--- config.mk ---
export PLATFORM = ihp-sg13g2
export DESIGN_NAME = odd_p_check_4bit
export DESIGN_NICKNAME = d
export VERILOG_FILES = /design/src/rtl/odd_parity_pkg.sv /design/src/rtl/odd_p_check_4bit_parity_reduce.sv /design/src/rtl/odd_p_check_4bit.sv
export SDC_FILE = /design/constraint.sdc
export NUM_CORES = 1
export LEC_CHECK = 0
export BUFFER_PORTS_ARGS = -buffer_cell sg13g2_buf_2
export CORE_AREA = 25 25 88 91
export DETAILED_ROUTE_END_ITERATION = 16
export DIE_AREA = 0 0 113 116
export GPL_TIMING_DRIVEN = 0
export PLACE_DENSITY = 0.54
export SETUP_SLACK_MARGIN = 0.3
export SKIP_LAST_GASP = 1
export SYNTH_ARGS = -nofsm -noshare
export SYNTH_HDL_FRONTEND = slang
export SYNTH_HIERARCHICAL = 1
export SYNTH_SLANG_ARGS = --single-unit
--- constraint.sdc ---
create_clock -name clk -period 1.1 [get_ports clk]
set_input_delay 0 -clock clk [delete_from_list [all_inputs] [get_ports clk]]
set_output_delay 0 -clock clk [all_outputs]
set_load 0.01 [all_outputs]
--- src/rtl/odd_parity_pkg.sv ---
// Shared constants and the reference odd-parity error function
// for the nibble-wide receive link.
package odd_parity_pkg;

    localparam int DATA_W = 4;

    localparam logic PC_ERR = 1'b1;
    localparam logic PC_OK  = 1'b0;

    // The five bits {data, par} must hold an odd number of ones.
    // An even count is reported as an error.
    function automatic logic odd_par_err(input logic [DATA_W-1:0] data, input logic par);
        return ~(^{data, par});
    endfunction

endpackage

--- src/rtl/odd_p_check_4bit_parity_reduce.sv ---
// Pure combinational XOR-reduce of a nibble and its parity bit,
// producing the parity-error flag for the current beat.
module parity_reduce
    import odd_parity_pkg::*;
(
    input  logic [DATA_W-1:0] i,
    input  logic              p,
    output logic              pc_next
);

    assign pc_next = odd_par_err(i, p);

endmodule

--- src/rtl/odd_p_check_4bit.sv ---
// Receive-side odd-parity checker: registers the per-beat result and
// tracks a sticky error flag plus a saturating error count.
module odd_p_check_4bit
    import odd_parity_pkg::*;
#(
    parameter int CNT_W = 8
) (
    input  logic              clk,
    input  logic              rst_n,
    input  logic [DATA_W-1:0] i,
    input  logic              p,
    input  logic              in_valid,
    input  logic              clr,
    output logic              pc,
    output logic              pc_valid,
    output logic              err_sticky,
    output logic [CNT_W-1:0]  err_cnt
);

    logic pc_next;
    logic beat_err;
    logic cnt_full;

    parity_reduce u_parity_reduce (
        .i       (i),
        .p       (p),
        .pc_next (pc_next)
    );

    assign beat_err = in_valid && (pc_next == PC_ERR);
    assign cnt_full = (err_cnt == {CNT_W{1'b1}});

    always_ff @(posedge clk or negedge rst_n) begin
        if (!rst_n) begin
            pc       <= PC_OK;
            pc_valid <= 1'b0;
        end else begin
            pc_valid <= in_valid;
            if (in_valid) begin
                pc <= pc_next;
            end
        end
    end

    // Clear takes priority over an error beat arriving on the same edge.
    always_ff @(posedge clk or negedge rst_n) begin
        if (!rst_n) begin
            err_sticky <= 1'b0;
            err_cnt    <= '0;
        end else if (clr) begin
            err_sticky <= 1'b0;
            err_cnt    <= '0;
        end else if (beat_err) begin
            err_sticky <= 1'b1;
            if (!cnt_full) begin
                err_cnt <= err_cnt + CNT_W'(1);
            end
        end
    end

endmodule

==> key figures, run 1 <==
Run status
  – Run status: complete, no violations

Timing
  – RSZ-0062 raised after global routing: true
  – Tmin final: 0.923 ns
  – Fmax: 1080 MHz
  – Final Hold Fails: 0
  – Fin crit share: 0.839
  – Setup_tns: 0 ns
  – Pins over their fanout limit: 0
  – Slew Limit Headroom: 0.911
  – Slew Viols, Final: 0
  – Final setup vio count: 0
  – Clock skew: 0.00551 ns
  – Worst slew pin tran: about 0.22 ns

Global route
  – GRT overflow: 0
  – Metal3 usage: 0.0322
  – Via count of the first global-routing pass: 535
  – All-Layer GR Usage: 0.0235
  – Largest net degree at the start of global routing: 9
  – Initial antenna violation count: 0
  – GRT busiest layer: Metal2
  – Metal4 Use GR: 0
  – First-pass GRT wire length: 3.36 mm
  – Metal2 Usage GRT: 0.0650

Setup path
  – Critical Path RT: 1.16 ns
  – Crit path kind: input port to register
  – Worst setup SP type: input port
  – Worst-path fanout max: 3
  – Crit. End Element: register
  – Reg2reg end: err_cnt[6]
  – R2r startpoint: err_cnt[1]
  – Crit path arrival time: approximately 0.98 ns
  – Worst reg-to-reg path cell count: 4
  – FF-to-FF setup slack: roughly 0.21 ns

Yosys
  – Synth top cells by count: dfrbpq_1 (11), a21oi_1 (9), nand2_1 (6), inv_1 (5), and4_1 (4)
  – Yosys Warn Count: 4
  – Synth cell types: 19
  – Yosys top cell area share: 0.518
  – Synth Instances: 60
  – Count leader, synth: dfrbpq_1
  – Synth Register Bits: 11
  – Dominant cell type by area after synthesis: dfrbpq_1
  – Syn Area/Cell: 17.3 um2
  – Synth top area cells: dfrbpq_1 (52%), a21oi_1 (7.9%), and4_1 (5.6%)
  – Register area share after synthesis: 0.518
  – Syn_nets: 69
  – Main flop type after synthesis: dfrbpq_1
  – Mapped cell area: between 0.001 and 0.0015 mm2

Routing
  – WL per Instance: around 25 um
  – DR iter-0 viols: 36
  – DR vias/cell: 5.61
  – Post-route ant nets: 0
  – DR vias: 522
  – DRT Pass-1 Iters: 3
  – Routed WL: 2.30 mm
  – # DRC: 0

Final layout
  – Fill count: 273
  – Final Net Count: slightly above 100
  – Post-layout util: 0.380
  – Share of post-route cells with drive strength above 1: 0.387
  – Antenna diode count: 0
  – Area delta synth->final: 46.4%

Hold path
  – Worst Hold Class: input port to register
  – WHS Endpoint: pc
  – Hold depth: 2
  – Hold Startpoint: in_valid

CTS
  – Worst-path clk slew: approximately 0.070 ns
  – Skew-Pair Late Insertion Delay: 0.17 ns
  – Root Buffer: buf_2
  – H-tree Lvls: 1
  – Cts bufs inserted: 3
  – CTS tree: built
  – Max Root-Sink Buffers: 2
  – Sink Count: 11

Placement
  – Placer Congestion: 0.483
  – IO Port Bufs: 18
  – Hpwl dp: 1.65 mm

Flow run
  – Max cap viols: 0

Floorplanning
  – Core area: 0.00401 mm2
  – Die height: about 120 um
  – Die area: between 0.01 and 0.015 mm2
  – Tap cells: 0
  – Initial Util: 0.259
  – Core Rows: 17
  – Die Wd: 113 um
  – Top Ports: 20

Power and ir drop
  – VDD IR max: 3510 uV
  – Pleak: 0.164 uW
  – Power Dens Cells: ~550 mW/mm2
  – Final total power: 835 uW
kinds of logic (layout without fill, tap and decap cells):
logic type,Yosys count,after routing,share of synthesized area
AOI/OAI and AO/OA,13,13,0.117
xor gates and xnor gates,4,4,0.0558
and+or+nand+nor,23,23,0.218
buffers and inverters,7,40,0.0558
muxes,2,2,0.0349
DFF,11,11,0.518
how the worst max path moves through the flow:
| stage | from | to | slack [ns] | cells past startpoint |
|---|---|---|---|---|
| 2_1_floorplan | p | err_cnt[6] | 0.06 | 7 |
| 3_3_place_gp | p | err_cnt[6] | -0.08 | 8 |
| 3_5_place_dp | i[3] | err_cnt[6] | -0.09 | 8 |
| 4_1_cts | i[3] | err_cnt[6] | 0.19 | 8 |
| 5_1_grt | i[3] | err_cnt[6] | 0.11 | 8 |
| 6_report | i[3] | err_cnt[6] | 0.18 | 8 |
critical path, stage by stage:
cell and delay, ns:
buf_16 0.05, xor2_1 0.11, xnor2_1 0.11, xnor2_1 0.12
and4_1 0.18, buf_8 0.08, nand4_1 0.16, mux2_1 0.17
cell usage in the layout, fill, tap and decap left out:
| cell | synthesis | routed |
|---|---|---|
| nor3_1 | 3 | 2 |
| a21o_1 | 1 | 1 |
| nand2_1 | 6 | 6 |
| xor2_1 | 1 | 1 |
| o21ai_1 | 3 | 3 |
| and2_2 | 1 | 1 |
| and4_1 | 4 | 4 |
| xnor2_1 | 3 | 3 |
| nand4_1 | 2 | 2 |
| buf_2 | 0 | 20 |
| nand3_1 | 3 | 3 |
| a21oi_1 | 9 | 7 |
| dfrbpq_1 | 11 | 6 |
| buf_8 | 1 | 4 |
| and2_1 | 1 | 1 |
| a21oi_2 | 0 | 2 |
| nor4_1 | 1 | 1 |
| dlygate4sd3_1 | 0 | 2 |
| mux2_1 | 2 | 2 |
| nor3_2 | 0 | 1 |
| buf_1 | 1 | 5 |
| inv_1 | 5 | 6 |
| buf_16 | 0 | 3 |
| dfrbpq_2 | 0 | 5 |
| nor2b_1 | 2 | 2 |
power breakdown:
group / internal [uW] / switching [uW] / total [uW]
Combinational: 67.3 / 54.6 / 122
Clock: 57.3 / 85.5 / 143
Sequential: 564 / 5.79 / 570
layout make-up:
cell class	instances	area [um2]	area share
Sequential cell	11	548	0.360
Multi-Input combinational cell	42	461	0.303
Timing Repair Buffer	29	423	0.278
Buffer	2	30.8	0.0203
Clock buffer	3	27.2	0.0179
Inverter	5	27.2	0.0179
Clock inverter	1	5.44	0.00358
stage by stage:
| stage | cells | hold WS (ns) | worst slack (ns) | instance area, um2 |
|---|---|---|---|---|
| floorplan | 60 | 0.0322 | 0.0586 | 1040 |
| global placement | 78 | 0.125 | -0.0764 | 1200 |
| detailed placement | 80 | 0.126 | -0.0893 | 1220 |
| CTS | 91 | 0.00304 | 0.193 | 1380 |
| global route | 93 | 0.00834 | 0.108 | 1520 |
| finish | 93 | 0.00569 | 0.177 | 1520 |
sequential cells by signal (all words and copies together), names as in the netlist:
register,count
pc_valid,1
err_cnt,8
pc,1
err_sticky,1
routing by layer:
layer	part of all wire	up-vias	wire (um)
Metal1	-	284	-
Metal2	0.62	231	1420
Metal3	0.37	7	859
Metal5	0	-	0
Metal4	0.0065	0	15
repair_timing:
action,CTS,global route
resized for setup,8,12
setup endpoints to repair,7,8
hold endpoints to repair,2,0
setup buffers,5,2
pin swaps,3,4
hold buffers,2,0
Note: power is estimated with default switching activity, not from simulation.
==> run 2, diff against run 1 <==
==> constraint.sdc (replaced) <==
create_clock -name clk -period 0.8 [get_ports clk]
set_input_delay 0 -clock clk [delete_from_list [all_inputs] [get_ports clk]]
set_output_delay 0 -clock clk [all_outputs]
set_load 0.01 [all_outputs]
==> key figures, run 2 (same netlist as run 1, synthesis figures left out) <==
Timing
  – Tmin final: approximately 0.9 ns
  – Final setup vio count: 8 (was 0)
  – Worst slew pin tran: 0.229 ns (was 0.224 ns)
  – Fin crit share: 1.14
  – Fmax: 1090 MHz
  – Slew Limit Headroom: 0.909 (was 0.911)
  – RSZ-0062 raised after global routing: true (unchanged)
  – Clock skew: 0.000271 ns (was 0.00551 ns)
  – Hold WS: -0.0103 ns (was 0.00569 ns)
  – Final Hold Fails: 1 (was 0)
  – Pins over their fanout limit: 0 (unchanged)
  – Fin worst setup slack: -0.115 ns (was 0.177 ns)
  – Slew Viols, Final: 0 (unchanged)

Floorplanning
  – Die Wd: 113 um (unchanged)
  – Tap cells: 0 (unchanged)
  – Initial Util: 0.259 (unchanged)
  – Top Ports: 20 (unchanged)
  – Core area: 0.00401 mm2 (unchanged)
  – Die height: 116 um (unchanged)
  – Core Rows: 17 (unchanged)
  – Die area: 0.0131 mm2 (unchanged)

Final layout
  – Post-layout util: 0.399 (was 0.380)
  – Most frequent cells in the layout: buf_2 (18), buf_1 (10), buf_8 (8), dfrbpq_2 (8), inv_1 (6) (was buf_2 (20), a21oi_1 (7), inv_1 (6), nand2_1 (6), dfrbpq_1 (6))
  – Area delta synth->final: 53.9% (was 46.4%)
  – Final Net Count: 108 (was 103)
  – Most flop-heavy register: err_cnt (unchanged)
  – Leading cell type in the layout, fill and taps excluded: buf_2 (unchanged)
  – Finished Layout Cells: 98 (was 93)
  – Max reg flops: 8 (unchanged)
  – Antenna diode count: 0 (unchanged)
  – Share of post-route cells with drive strength above 1: 0.449 (was 0.387)

Routing
  – WL per Instance: 25.6 um (was 24.7 um)
  – DR iter-0 viols: 28 (was 36)
  – # DRC: 0 (unchanged)
  – DRT Pass-1 Iters: 3 (unchanged)
  – DR vias/cell: 5.66 (was 5.61)
  – DR WL Metal4: 23 um (was 15 um)
  – Metal3 WL post-DR: 917 um (was 859 um)
  – Routed WL: 2.51 mm (was 2.30 mm)
  – DRT Metal2 WL: 1.57 mm (was 1.42 mm)
  – Post-route ant nets: 0 (unchanged)
  – DR vias: 555 (was 522)

CTS
  – Max Root-Sink Buffers: 2 (unchanged)
  – Sink Count: 11 (unchanged)
  – CTS tree: built (unchanged)
  – Post-CTS Hold Buffers: 1 (was 2)
  – Root Buffer: buf_2 (unchanged)
  – Worst-path clk slew: 0.07 ns (about the same)
  – Skew-Pair Late Insertion Delay: 0.16 ns (was 0.17 ns)
  – Cts bufs inserted: 3 (unchanged)
  – H-tree Lvls: 1 (unchanged)

Hold path
  – Hold depth: 2 (unchanged)
  – Worst Hold Class: input port to register (unchanged)

Setup path
  – Crit path kind: input port to register (unchanged)
  – CP bufs+invs: 2 (unchanged)
  – Worst reg-to-reg path cell count: 4 (unchanged)
  – Delay-heaviest family, CP: XOR/XNOR gates (unchanged)
  – WP depth: 8 (unchanged)
  – Critical Path RT: 0.86 ns (was 1.16 ns)
  – Worst-path fanout max: 3 (unchanged)
  – Crit path arrival time: 0.97 ns (was 0.98 ns)
  – CP max-delay cell: and4_1 (unchanged)
  – Worst setup SP type: input port (unchanged)
  – Critical Path, Cell by Cell: buf_16 -> xor2_1 -> xnor2_1 -> xnor2_1 -> and4_1 -> buf_8 -> nand4_1 -> mux2_1 (unchanged)
  – Crit. End Element: register (unchanged)
  – Most frequent CP cell: xnor2_1 (unchanged)
  – Slowest stage delay, CP: 0.18 ns (about the same)

Power and ir drop
  – Final total power: 1180 uW (was 835 uW)
  – Pleak: 0.165 uW (was 0.164 uW)
  – Power Dens Cells: 736 mW/mm2 (was 549 mW/mm2)
  – VDD IR max: 3610 uV (was 3510 uV)

Placement
  – Dpl cells: 80 (unchanged)
  – Placer Congestion: 0.482 (was 0.483)
  – Hpwl dp: 1.67 mm (was 1.65 mm)
  – IO Port Bufs: 18 (unchanged)

Run status
  – Failing checks: negative hold slack, negative setup slack
  – Run status: finished with violations (was complete, no violations)

Global route
  – Largest net degree at the start of global routing: 9 (unchanged)
  – GRT overflow: 0 (unchanged)
  – Initial antenna violation count: 0 (unchanged)
  – First-pass GRT wire length: 3.56 mm (was 3.36 mm)
  – Via count of the first global-routing pass: 539 (was 535)
  – All-Layer GR Usage: 0.0254 (was 0.0235)

Flow run
  – Max cap viols: 0 (unchanged)
==> run 2: cell types whose count changed in the layout (fill, tap and decap cells not counted), sizes merged <==
cell,previous run,this run
buf,32,38
dlygate4sd3,2,1
==> run 2: layer usage <==
metal   vias up  GRT usage  share of wire
Metal5        -          0              0
Metal4        0          0         0.0092
Metal3        4     0.0336           0.36
Metal2      256     0.0717           0.63
Metal1      295          -              -
==> run 2: worst register-to-register path, stage delays in order (launching register included) <==
cell and delay (ns):
dfrbpq_2 0.21, and4_1 0.17, buf_8 0.08, nand4_1 0.14, mux2_1 0.17
==> run 2: what timing repair did <==
item,in CTS,in global routing
setup buffers,6,7
hold endpoints to repair,2,1
pin swaps,6,9
resized for setup,20,11
setup endpoints to repair,18,18
==> run 2: power breakdown <==
part	switching (uW)	internal [uW]
clock	117	78.8
sequential	10.2	777
combinational	81.5	113
==> run 2: through the flow <==
step | setup TNS, ns | area [um2] | setup WS, ns
5_1_grt | -1.17 | 1600 | -0.178
2_1_floorplan | -0.864 | 1040 | -0.240
3_5_place_dp | -1.89 | 1220 | -0.397
3_3_place_gp | -1.80 | 1200 | -0.375
6_report | -0.610 | 1600 | -0.115
4_1_cts | -0.525 | 1480 | -0.120
==> run 2: area by class of cell <==
class	count	area (um2)
inverters	5	27.2
multi-input cells	42	483
clock inverters	1	5.44
repair buffers	34	474
clock buffers	3	27.2
plain buffers	2	30.8
flip-flops and latches	11	553
fillers	252	2410
==> run 2: path summary, 6_finish.rpt <==
path	startpoint	end	slack, ns
worst max-delay path	p	err_cnt[6]	-0.12
worst min-delay path	clr	err_cnt[4]	-0.01
worst max register to register	err_cnt[0]	err_cnt[6]	-0.08
worst min register to register	pc	pc	0.30
max in group asynchronous	rst_n	err_cnt[3]	0.48
min in group asynchronous	rst_n	err_cnt[5]	0.02
==> run 3, diff against run 2 <==
--- a/config.mk
+++ b/config.mk
@@ -9,7 +9,6 @@
 export CORE_AREA = 25 25 88 91
 export DETAILED_ROUTE_END_ITERATION = 16
 export DIE_AREA = 0 0 113 116
-export GPL_TIMING_DRIVEN = 0
 export PLACE_DENSITY = 0.54
 export SETUP_SLACK_MARGIN = 0.3
 export SKIP_LAST_GASP = 1
==> key figures, run 3 (same netlist as run 1, synthesis figures left out) <==
Run status
  – Run status: finished with violations (unchanged)
  – Failing checks: negative setup slack (was negative hold slack, negative setup slack)

Global route
  – Initial antenna violation count: 0 (unchanged)
  – All-Layer GR Usage: 0.0260 (was 0.0254)
  – First-pass GRT wire length: 3.74 mm (was 3.56 mm)
  – Largest net degree at the start of global routing: 9 (unchanged)
  – GRT overflow: 0 (unchanged)
  – Via count of the first global-routing pass: 547 (was 539)

Floorplanning
  – Top Ports: 20 (unchanged)
  – Core area: 0.00401 mm2 (unchanged)
  – Initial Util: 0.259 (unchanged)
  – Tap cells: 0 (unchanged)
  – Die Wd: 113 um (unchanged)
  – Die area: 0.0131 mm2 (unchanged)
  – Core Rows: 17 (unchanged)
  – Die height: 116 um (unchanged)

CTS
  – Worst-path clk slew: 0.06 ns (was 0.07 ns)
  – Skew-Pair Late Insertion Delay: 0.16 ns (about the same)
  – Sink Count: 11 (unchanged)
  – H-tree Lvls: 1 (unchanged)
  – Cts bufs inserted: 3 (unchanged)
  – Root Buffer: buf_2 (unchanged)
  – Max Root-Sink Buffers: 2 (unchanged)
  – CTS tree: built (unchanged)

Setup path
  – Worst reg-to-reg path cell count: 3 (was 4)
  – Crit path arrival time: 0.89 ns (was 0.97 ns)
  – R2r startpoint: err_cnt[1] (was err_cnt[0])
  – Worst-path fanout max: 4 (was 3)
  – Crit path from: i[0] (was p)
  – Crit path kind: input port to register (unchanged)
  – Critical Path RT: 0.85 ns (was 0.86 ns)
  – Worst setup SP type: input port (unchanged)
  – Crit. End Element: register (unchanged)

Final layout
  – Register area: 553 um2 (unchanged)
  – Most frequent cells in the layout: buf_2 (16), buf_8 (12), dfrbpq_2 (8), a21oi_1 (7), buf_1 (7) (was buf_2 (18), buf_1 (10), buf_8 (8), dfrbpq_2 (8), inv_1 (6))
  – Most flop-heavy register: err_cnt (unchanged)
  – Fill count: 234 (was 252)
  – Antenna diode count: 0 (unchanged)
  – Final Net Count: 110 (was 108)
  – Share of post-route cells with drive strength above 1: 0.490 (was 0.449)
  – Footprint of the multi-input gates: 488 um2 (was 483 um2)
  – Post-layout util: 0.448 (was 0.399)
  – Leading cell type in the layout, fill and taps excluded: buf_2 (unchanged)
  – Area delta synth->final: 72.8% (was 53.9%)
  – Max reg flops: 8 (unchanged)

Timing
  – Pins over their fanout limit: 0 (unchanged)
  – Clock skew: 0.000849 ns (was 0.000271 ns)
  – Slew Limit Headroom: 0.941 (was 0.909)
  – Final setup vio count: 3 (was 8)
  – RSZ-0062 raised after global routing: true (unchanged)
  – Tmin final: 0.840 ns (was 0.915 ns)
  – Fin crit share: 1.05 (was 1.14)
  – Final Hold Fails: 0 (was 1)
  – Fin worst setup slack: -0.0398 ns (was -0.115 ns)
  – Slew Viols, Final: 0 (unchanged)
  – Setup_tns: -0.0703 ns (was -0.610 ns)
  – Hold WS: 0.0102 ns (was -0.0103 ns)
  – Worst slew pin tran: 0.148 ns (was 0.229 ns)
  – Fmax: 1190 MHz (was 1090 MHz)

Hold path
  – Hold Startpoint: clr (unchanged)
  – Worst Hold Class: input port to register (unchanged)
  – Hold depth: 2 (unchanged)

Power and ir drop
  – VDD IR max: 5310 uV (was 3610 uV)
  – Power Dens Cells: 670 mW/mm2 (was 736 mW/mm2)
  – Pleak: 0.159 uW (was 0.165 uW)
  – Final total power: 1200 uW (was 1180 uW)

Routing
  – WL per Instance: 24.9 um (was 25.6 um)
  – Metal3 WL post-DR: 870 um (was 917 um)
  – DR vias: 552 (was 555)
  – DRT Pass-1 Iters: 4 (was 3)
  – DR vias/cell: 5.52 (was 5.66)
  – DRT Metal2 WL: 1.60 mm (was 1.57 mm)
  – Post-route ant nets: 0 (unchanged)
  – DR WL Metal4: 24 um (was 23 um)
  – DR iter-0 viols: 29 (was 28)
  – # DRC: 0 (unchanged)
  – Top routing layer in use: Metal4 (unchanged)
  – Routed WL: 2.49 mm (was 2.51 mm)

Flow run
  – Max cap viols: 0 (unchanged)

Placement
  – Hpwl dp: 1.87 mm (was 1.67 mm)
  – Placer Congestion: 0.483 (was 0.482)
  – IO Port Bufs: 19 (was 18)
==> run 3: cell count changes in the layout (fill, tap and decap cells not counted), sizes merged <==
| cell | previous run | this run |
|---|---|---|
| buf | 38 | 40 |
==> run 3: timing repair <==
action / 4_1_cts / 5_1_grt
setup endpoints to repair: 18 / 18
setup buffers: 1 / 2
resized for setup: 30 / 16
endpoints found under the hold margin: 2 / 0
gates cloned: 0 / 0
pin swaps: 7 / 6
hold buffers: 1 / 0
==> run 3: final cells by class <==
cell class              count  share of cell area
clock buffers               3              0.0152
repair buffers             38               0.387
multi-input cells          42               0.272
flip-flops and latches     11               0.308
inverters                   5              0.0152
clock inverters             1             0.00303
==> run 3: power breakdown <==
group	switching (uW)	internal [uW]	total (uW)
clock network	112	78.7	191
logic	85.6	138	224
registers	10.3	778	788
==> run 3: per-layer routing <==
layer | up-vias | track usage
Metal1 | 300 | -
Metal2 | 242 | 0.0745
Metal3 | 10 | 0.0336
Metal4 | 0 | 0
Metal5 | - | 0
==> run 3: per-stage QoR <==
step	area [um2]	worst slack (ns)	instances
after floorplan	1040	-0.240	60
after global routing	1800	-0.106	100
after global placement	1290	-0.233	92
after detailed placement	1290	-0.267	92
after CTS	1590	-0.0375	98
final	1800	-0.0398	100
==> run 3: worst max-delay path, stage by stage <==
cell and delay [ns]:
buf_16 0.06, xnor2_1 0.09, xnor2_1 0.12, xnor2_1 0.12
and4_2 0.20, nand4_1 0.15, mux2_1 0.16
==> run 3: path summary, 6_finish.rpt <==
check,endpoint,slack (ns)
max reg2reg,err_cnt[6],-0.03
min in group asynchronous,err_cnt[6],0.09
max,err_cnt[6],-0.04
max in group asynchronous,err_cnt[3],0.53
min,err_cnt[3],0.01
min reg2reg,pc,0.30
